**config.mk**
```make
export PLATFORM = ihp-sg13g2
export DESIGN_NAME = freq_synth
export DESIGN_NICKNAME = d
export VERILOG_FILES = /design/src/rtl/freq_synth.sv
export SDC_FILE = /design/constraint.sdc
export NUM_CORES = 1
export LEC_CHECK = 0
export ABC_AREA = 1
export BUFFER_PORTS_ARGS = -buffer_cell sg13g2_buf_2
export CORE_AREA = 22 22 138 187
export CTS_BUF_LIST = sg13g2_buf_8
export CTS_CLUSTER_DIAMETER = 30
export DETAILED_ROUTE_END_ITERATION = 6
export DIE_AREA = 0 0 160 209
export GPL_TIMING_DRIVEN = 0
export PLACE_DENSITY = 0.68
export SKIP_CTS_REPAIR_TIMING = 1
export SLEW_MARGIN = 5
export SYNTH_ARGS = -nofsm -noshare
export SYNTH_HDL_FRONTEND = slang
export SYNTH_SLANG_ARGS = --single-unit
```
**constraint.sdc**
```tcl
create_clock -name clk -period 3.1 [get_ports clk]
set_input_delay 0.155 -clock clk [delete_from_list [all_inputs] [get_ports clk]]
set_output_delay 0.155 -clock clk [all_outputs]
set_load 0.005 [all_outputs]
```
**src/rtl/freq_synth.sv**
```systemverilog
// freq_synth: programmable square-wave synthesizer driven by a fractional phase accumulator
// Ports: clk, reset_n (async, active-low); freq_in/load capture a pending frequency (Hz, clamped to CLK_HZ/2);
// start/stop control the run; wave is the registered output, p_edge marks its first high cycle,
// running is high outside IDLE, pending flags a loaded frequency not yet applied.
// FREQ_SYNTH_BURST_EN adds burst_len (rising edges per burst, 0 = continuous) and burst_done.
module freq_synth #(
  parameter int CLK_HZ = 50_000_000,
  parameter int BITS = 25
) (
  input  logic            clk,
  input  logic            reset_n,
  input  logic [BITS-1:0] freq_in,
  input  logic            load,
  input  logic            start,
  input  logic            stop,
`ifdef FREQ_SYNTH_BURST_EN
  input  logic [15:0]     burst_len,
  output logic            burst_done,
`endif
  output logic            wave,
  output logic            p_edge,
  output logic            running,
  output logic            pending
);
  localparam int AW = $clog2(CLK_HZ) + 2;
  localparam logic [AW-1:0] MOD = AW'(CLK_HZ);
  localparam logic [BITS-1:0] FMAX = BITS'(CLK_HZ / 2);
  typedef enum logic [1:0] {IDLE, RUN, STOPPING} state_t;
  state_t state;
  logic [AW-1:0] acc, inc, sum;
  logic [BITS-1:0] f_active, f_pend;
  logic tog, rise, fall, apply, hit;
  // a new frequency is only applied when wave is (or becomes) low, so a high half is never cut short
  always_comb begin
    inc = AW'({f_active, 1'b0});
    sum = acc + inc;
    tog = (state != IDLE) && (sum >= MOD);
    rise = tog && !wave;
    fall = tog && wave;
    apply = pending && (fall || (!wave && !tog));
  end
  assign running = state != IDLE;
  always_ff @(posedge clk or negedge reset_n)
    if (!reset_n) begin
      state <= IDLE;
      acc <= '0;
      f_active <= '0;
      f_pend <= '0;
      wave <= 1'b0;
      p_edge <= 1'b0;
      pending <= 1'b0;
    end else begin
      pending <= load || (pending && !apply);
      if (load) f_pend <= (freq_in > FMAX) ? FMAX : freq_in;
      if (apply) f_active <= f_pend;
      p_edge <= rise;
      if (state != IDLE) begin
        acc <= tog ? sum - MOD : sum;
        wave <= wave ^ tog;
      end
      case (state)
        IDLE: if (start && !stop) state <= RUN;
        RUN:
          if (stop && !(wave ^ tog)) begin
            state <= IDLE;
            acc <= '0;
          end else if (stop || hit) state <= STOPPING;
        STOPPING:
          if (fall) begin
            state <= IDLE;
            acc <= '0;
          end
        default: state <= IDLE;
      endcase
    end
`ifdef FREQ_SYNTH_BURST_EN
  logic [15:0] blen, nrise;
  logic bflag;
  // the edge that completes the burst sends RUN into STOPPING; bflag remembers why we stopped
  assign hit = (state == RUN) && rise && (blen != 16'd0) && (nrise + 16'd1 == blen);
  always_ff @(posedge clk or negedge reset_n)
    if (!reset_n) begin
      blen <= '0;
      nrise <= '0;
      bflag <= 1'b0;
      burst_done <= 1'b0;
    end else begin
      burst_done <= (state == STOPPING) && fall && bflag;
      if (state == IDLE) begin
        blen <= burst_len;
        nrise <= '0;
        bflag <= 1'b0;
      end else begin
        if (rise) nrise <= nrise + 16'd1;
        if (hit) bflag <= 1'b1;
      end
    end
`else
  assign hit = 1'b0;
`endif
endmodule
```
==> flow_metrics.tcl, run 1 <==
set metrics [dict create \
    outcome "finished with violations" \
    violations "max-fanout violations, negative setup slack" \
    die-width_um 160 \
    die_y_um 209 \
    slew_viol_final 0 \
    first_global_vias 4453 \
    metal3_wirelength_mm 7.00 \
    grt_pass1_wl_mm 27.9 \
    slew_headroom_pct 89.1 \
    grt_max_degree 17 \
    ys.flop_type "dfrbpq_1" \
    clk_latency_ps 230 \
    drtIter0Drc 241 \
    final_layout_size_suffix_gt1_share_pct 18.1 \
    ff2ff_path_depth 43 \
    tns_ps -8400 \
    cts_buffers 17 \
    finalHoldViolations 0 \
    ys_warn_count 1 \
    synth_area_per_cell_sq_um 13.5 \
    critical_path_buf_inv_count 38 \
    post_drt_wl_per_cell_um 22.3 \
    nNetsFinal 872 \
    yosysTopAreaCell "dfrbpq_1" \
    syn_nets 712 \
    fp.coreArea_sq_um 18800 \
    layout_common_cells "nand2_1, buf_1, inv_1" \
    cp-start-kind "flop" \
    metal2_length_mm 10.4 \
    drt_pass1_iterations 4 \
    postRouteAntennaNets 0 \
    crit_type "reg2reg" \
    min_to "f_pend[24]$_DFFE_PN0P_" \
    dieArea_sq_um 33400 \
    cpMaxStageDelayCell "dfrbpq_2" \
    cts_buffer_depth 2 \
    hpwl_mm 14.0 \
    rsz0062_at_grt "yes" \
    fin_util_pct 60.4 \
    ys_top_cells_by_area "dfrbpq_1, nand2_1, o21ai_1" \
    rr_endpoint "acc[2]$_DFF_PN0_" \
    crit_path_max_incr_delay_ps 200 \
    vias 4854 \
    synth_top_area_share_pct 43.6 \
    syn2layout_area_growth_pct 23.4 \
    drv_cap 0 \
    syn_area_sq_um 9210 \
    rows 43 \
    clk_pin_slew_ps 30 \
    n_tap_cell 0 \
    hp-start "freq_in[24]" \
    detail_route.wirelength_mm 19.1 \
    start_util_pct 49.0 \
    grt_overflow 0 \
    holdCritPathClass "in2reg" \
    cp-end-kind "flop" \
    layout_commonest_cell "nand2_1" \
    cts_tree "done" \
    synth_seq_area_share_pct 43.6 \
    portBuffers 33 \
    antenna_found_initial 0 \
    ys_ff_latch 82 \
    gp_congestion 0.545 \
    fin_ws_ps -290 \
    arrival_ps 3500 \
    diodes 0 \
    drc 0 \
    ioPinCount 34 \
    max_freq_mhz 295 \
    clock-sinks 82 \
    report.final.setup_viol 53 \
    dpl_cell_area_sq_um 9780 \
    tightestPinTransition_ps 272 \
    h-tree-depth 4 \
    crit_top_cell "buf_1" \
    ys_types 30 \
    fin_area_sq_um 11400 \
    cts-root-buf "buf_8" \
    fin_crit_sh_pct 109 \
    reg2reg_from "acc[1]$_DFF_PN0_" \
    grt_usage_pct 7.26 \
    holdPathStages 3 \
    netlist_instances 682 \
    r2r_slack_ps -290 \
    final.setup_skew_ps 5.45 \
    crit_family "buffers and inverters" \
    wl_metal4_mm 1.61 \
    drv_fanout 1 \
    cp.required_ps 3210 \
    period_needed_ps 3390 \
    via_per_inst 5.68 \
    crit_fanout 2 \
]
tightest hold or removal path: stages:
cell	delay [ps]
buf_2	70
nand2_1	40
o21ai_1	40
worst max-delay path by stage:
stage	cells past startpoint	start	slack, ps	end
finish	43	acc[1]$_DFF_PN0_	-290	acc[2]$_DFF_PN0_
global route	43	acc[1]$_DFF_PN0_	-580	acc[2]$_DFF_PN0_
CTS	38	f_active[0]$_DFFE_PN0P_	-880	acc[13]$_DFF_PN0_
detailed placement	38	acc[1]$_DFF_PN0_	-860	acc[9]$_DFF_PN0_
global placement	35	f_active[0]$_DFFE_PN0P_	-80	acc[20]$_DFF_PN0_
floorplan	37	acc[1]$_DFF_PN0_	320	acc[26]$_DFF_PN0_
flip-flops by register name (all words and copies together) (netlist names):
register,flops
state,2
p_edge,1
wave,1
f_active,25
pending,1
acc,27
f_pend,25
logic make-up (layout without fill, tap and decap cells):
| logic type | after synthesis | count (layout) | synth area share [%] |
|---|---|---|---|
| XOR/XNOR | 21 | 21 | 3.31 |
| buffers and inverters | 102 | 274 | 8.71 |
| flip-flops | 82 | 82 | 43.6 |
| AO/OA/AOI/OAI | 100 | 100 | 10.2 |
| AND/OR/NAND/NOR | 377 | 377 | 34.1 |
cell usage after synthesis, types with 4 or more instances:
library cell and count:
nor2_2 5, xor2_1 7, buf_1 13, nand4_1 4, o21ai_1 56, nand2_2 24
dfrbpq_1 82, nand2b_1 19, xnor2_1 14, nand3_1 46, inv_1 76, a21oi_1 27
a22oi_1 15, nand2_1 161, nor2_1 67, buf_8 7, nor2b_2 14, or2_1 9
nor2b_1 18
routing by layer:
metal / track usage, % / part of all wire, % / vias up
Metal1: - / - / 2563
Metal2: 19.8 / 55 / 2088
Metal3: 10.0 / 37 / 199
Metal4: 0.429 / 8.5 / 4
Metal5: 0 / 0.20 / -
per-stage QoR:
step / instances / hold WS [ps] / worst slack, ps
after global routing: 854 / 80.8 / -580
after global placement: 715 / 285 / -84.8
after floorplan: 682 / 251 / 320
final: 854 / 107 / -290
after detailed placement: 753 / 290 / -858
after CTS: 784 / 83.3 / -884
area by class of cell:
cell class,count,area [sq um]
plain buffers,22,437
clock buffers,17,401
clock inverters,14,76.2
fillers,1000,7440
inverters,78,430
multi-input cells,498,4490
flip-flops and latches,82,4020
repair buffers,143,1510
Power of run 1 is left out: the tool's default activity adds up to more than one toggle a clock period on the data nets, which glitch-free logic cannot reach.
==> run 2, diff against run 1 <==
Settings changed: CTS_BUF_LIST sg13g2_buf_8 to sg13g2_buf_16.
==> run 2 against run 1 <==
  * The run still ends with max-fanout violations, negative setup slack unresolved
  * Die area stayed put
  * Highest routed layer is now Metal4
  * Setup slack got worse by 35 ps
  * Via count rose by 1.2%
  * Non-clock buffer count rose by 1
  * Global-route usage hardly changed
  * Maximum frequency is 1.0% lower
  * Cell count grew 0.12%
  * First-iteration DRC count rose by 15%
==> flow_metrics.tcl, run 2 (synthesis results as in run 1) <==
set metrics [dict create \
    die-width_um 160 \
    vias 4910 \
    h-tree-depth 4 \
    ioPinCount 34 \
    drc 0 \
    post_drt_wl_per_cell_um 22.7 \
    fill_cells 987 \
    final_layout_size_suffix_gt1_share_pct 17.3 \
    hpwl_mm 14.0 \
    largest-register "acc" \
    top_regs "acc x27, f_active x25, f_pend x25" \
    clk_latency_ps 210 \
    grt_pass1_wl_mm 28.0 \
    cp-start-kind "flop" \
    final_cells 855 \
    finalHoldViolations 0 \
    fin_crit_sh_pct 110 \
    postRouteAntennaNets 0 \
    cts-root-buf "buf_16" \
    outcome "finished with violations" \
    cp-end-kind "flop" \
    cts_tree "done" \
    cts_buffer_depth 2 \
    period_needed_ps 3430 \
    final.setup_skew_ps 4.42 \
    die_y_um 209 \
    cp.required_ps 3190 \
    gp_congestion 0.545 \
    largest_reg_flops 27 \
    first_global_vias 4453 \
    drt_pass1_iterations 4 \
    via_per_inst 5.74 \
    start_util_pct 49.0 \
    grt_usage_pct 7.28 \
    layout_common_cells "nand2_1, buf_1, inv_1" \
    syn2layout_area_growth_pct 25.6 \
    n_tap_cell 0 \
    grt_overflow 0 \
    drtIter0Drc 277 \
    dp.cells 753 \
    wl_metal4_mm 1.50 \
    cts_buffers 17 \
    metal3_wirelength_mm 7.12 \
    detail_route.wirelength_mm 19.4 \
    fin_ws_ps -325 \
    drv_fanout 1 \
    portBuffers 33 \
    nNetsFinal 873 \
    tightestPinTransition_ps 282 \
    fin_util_pct 61.5 \
    arrival_ps 3520 \
    report.final.setup_viol 52 \
    fp.coreArea_sq_um 18800 \
    clk_pin_slew_ps 20 \
    clock-sinks 82 \
    rsz0062_at_grt "yes" \
    drv_cap 0 \
    slew_headroom_pct 88.7 \
    layout_commonest_cell "nand2_1" \
    dieArea_sq_um 33400 \
    cpMaxStageDelayCell "dfrbpq_2" \
    metal2_length_mm 10.8 \
    grt_max_degree 17 \
    antenna_found_initial 0 \
    holdCritPathClass "in2reg" \
    max_freq_mhz 292 \
    slew_viol_final 0 \
    violations "max-fanout violations, negative setup slack" \
    tns_ps -8390 \
    crit_type "reg2reg" \
    crit_fanout 2 \
    diodes 0 \
    r2r_slack_ps -330 \
    crit_path_max_incr_delay_ps 190 \
    crit_top_cell "buf_1" \
    rows 43 \
]
==> run 2: layer usage <==
metal	track usage (%)	vias to the layer above	part of all wire, %
Metal5	0	-	0
Metal4	0.402	0	7.7
Metal3	9.87	204	37
Metal2	20.1	2133	56
Metal1	-	2573	-
==> run 2: layout make-up <==
class                      instances  area, sq um  share of cell area, %
buffer                            18          256                   2.21
sequential                        82         4020                   34.8
clock buffer                      17          771                   6.67
multi-input combinational        498         4470                   38.7
clock inverter                    14         76.2                  0.659
timing repair buffer             148         1540                   13.3
inverter                          78          430                   3.72
==> run 2: critical path, delay by kind of cell (launching register included) <==
family / cells / cell delay [ps]
AOI/OAI and AO/OA: 1 / 70
buffers and inverters: 38 / 2670
and+or+nand+nor: 4 / 330
DFF: 1 / 190
==> run 2: path summary, 6_finish.rpt <==
path                                       startpoint                  endpoint  cells past startpoint
worst max-delay path                 acc[1]$_DFF_PN0_          acc[2]$_DFF_PN0_                     43
worst min-delay path                      freq_in[24]    f_pend[24]$_DFFE_PN0P_                      3
worst max register to register       acc[1]$_DFF_PN0_          acc[2]$_DFF_PN0_                     43
worst min register to register  f_pend[9]$_DFFE_PN0P_     f_pend[9]$_DFFE_PN0P_                      2
max in group asynchronous                     reset_n  f_active[14]$_DFFE_PN0P_                      5
min in group asynchronous                     reset_n         acc[21]$_DFF_PN0_                      2
==> run 2: per-stage QoR <==
step | worst slack [ps] | cell area [sq um] | hold WS, ps
after detailed placement | -858 | 9780 | 290
after global placement | -84.8 | 9510 | 285
after global routing | -538 | 11600 | 105
after floorplan | 320 | 9210 | 251
final | -325 | 11600 | 118
after CTS | -861 | 10600 | 96.7
Power of run 2 is left out for the same reason.
==> run 3, diff against run 2 <==
Settings changed: CORE_AREA 22 22 138 187 to 22 22 144 196, DIE_AREA 0 0 160 209 to 0 0 166 218, PLACE_DENSITY 0.68 to not set.
==> run 3 against run 2 <==
  * The flow still finishes with violations (max-fanout violations, negative setup slack)
  * Highest routed layer is now Metal5
  * First-iteration DRC count down 19%
  * Global-route usage down 0.51 points
  * Die area up 8.2%
  * Final area down 0.61%
  * Sequential share of layout area up 0.20 points
  * Cell count down 3.7%
  * Setup slack better by 140 ps
  * Critical path depth down 3
  * Clock skew up 4.7 ps
  * Routed wire length down 2.2%
  * Non-clock buffer count down 32
==> flow_metrics.tcl, run 3 (synthesis results as in run 1) <==
set metrics [dict create \
    grt_max_degree 17 \
    drv_fanout 1 \
    drtIter0Drc 223 \
    metal2_length_mm 11.0 \
    holdCritPathClass "in2reg" \
    fill_cells 1190 \
    drv_cap 0 \
    grt_overflow 0 \
    period_needed_ps 3280 \
    drt_pass1_iterations 4 \
    arrival_ps 3370 \
    crit_path_max_incr_delay_ps 190 \
    final_layout_size_suffix_gt1_share_pct 19.0 \
    top_regs "acc x27, f_active x25, f_pend x25" \
    vias 4783 \
    crit_type "reg2reg" \
    hpwl_mm 14.3 \
    largest_reg_flops 27 \
    clk_pin_slew_ps 30 \
    max_freq_mhz 304 \
    h-tree-depth 4 \
    first_global_vias 4433 \
    detail_route.wirelength_mm 19.0 \
    post_drt_wl_per_cell_um 23.1 \
    cp-start-kind "flop" \
    crit_start "f_active[0]$_DFFE_PN0P_" \
    tightestPinTransition_ps 264 \
    ioPinCount 34 \
    report.final.setup_viol 52 \
    die_y_um 218 \
    layout_commonest_cell "nand2_1" \
    syn2layout_area_growth_pct 24.9 \
    rr_endpoint "acc[20]$_DFF_PN0_" \
    clk_latency_ps 220 \
    postRouteAntennaNets 0 \
    r2r_slack_ps -180 \
    fin_crit_sh_pct 106 \
    cts_tree "done" \
    place_ws_ps -882 \
    fp.coreArea_sq_um 20700 \
    die-width_um 166 \
    metal3_wirelength_mm 7.12 \
    cts_buffers 17 \
    slew_headroom_pct 89.5 \
    wl_metal4_um 859 \
    reg2reg_from "f_active[0]$_DFFE_PN0P_" \
    n_tap_cell 0 \
    fin_ws_ps -184 \
    dieArea_sq_um 36200 \
    crit_top_cell "nand2_2" \
    clock-sinks 82 \
    nNetsFinal 841 \
    gp_congestion 0.536 \
    ff2ff_path_depth 40 \
    fin_area_sq_um 11500 \
    portBuffers 33 \
    setup.worst_path.end "acc[20]$_DFF_PN0_" \
    drc 0 \
    cp.required_ps 3190 \
    rows 45 \
    final.setup_skew_ps 9.15 \
    violations "max-fanout violations, negative setup slack" \
    layout_common_cells "nand2_1, inv_1, dfrbpq_1" \
    dpl_cell_area_sq_um 9770 \
    cts_buffer_depth 2 \
    grt_pass1_wl_mm 28.2 \
    cpMaxStageDelayCell "dfrbpq_2" \
    finalHoldViolations 0 \
    start_util_pct 44.4 \
    cts-root-buf "buf_16" \
    cp-end-kind "flop" \
    rsz0062_at_grt "yes" \
    outcome "finished with violations" \
    slew_viol_final 0 \
    diodes 0 \
    antenna_found_initial 0 \
    crit_fanout 8 \
    via_per_inst 5.81 \
    grt_usage_pct 6.77 \
    largest-register "acc" \
    tns_ps -6740 \
]
run 3: worst min-delay path by stage:
stage                     slack (ps)  depth (start not counted)                endpoint                   start
after CTS                         90                          3   f_pend[0]$_DFFE_PN0P_              freq_in[0]
after global routing              90                          3   f_pend[0]$_DFFE_PN0P_              freq_in[0]
after global placement           290                          2  f_pend[23]$_DFFE_PN0P_  f_pend[23]$_DFFE_PN0P_
after detailed placement         290                          2   f_pend[4]$_DFFE_PN0P_   f_pend[4]$_DFFE_PN0P_
final                            120                          3   f_pend[9]$_DFFE_PN0P_              freq_in[9]
after floorplan                  250                          0       acc[10]$_DFF_PN0_                 reset_n
run 3: layout make-up:
cell class	count	area [sq um]	share of cell area, %
clock buffers	17	771	6.71
plain buffers	22	423	3.68
flip-flops and latches	82	4020	35.0
inverters	78	430	3.74
multi-input cells	498	4510	39.2
repair buffers	112	1260	11.0
clock inverters	14	76.2	0.663
run 3: worst max-delay path, delay by kind of cell (launching register included):
family | cells | cell delay [ps]
flip-flops | 1 | 190
AO/OA/AOI/OAI | 1 | 140
buffers and inverters | 6 | 430
XOR/XNOR | 1 | 140
AND/OR/NAND/NOR | 32 | 2240
run 3: per-stage QoR:
step           utilization (%)  std cells  hold WS [ps]
3_3_place_gp              45.8        715           288
3_5_place_dp              47.1        752           288
6_report                  55.4        823           118
4_1_cts                   51.2        783          87.1
5_1_grt                   55.4        823          94.9
2_1_floorplan                -        682           251
run 3: per-layer routing:
layer   vias to the layer above  part of all wire, %  global-route usage, %
Metal3                      142                   38                   9.31
Metal5                        -                 0.11                      0
Metal2                     2126                   58                   18.8
Metal4                        2                  4.5                  0.125
Metal1                     2513                    -                      -
Power of run 3 is left out for the same reason.
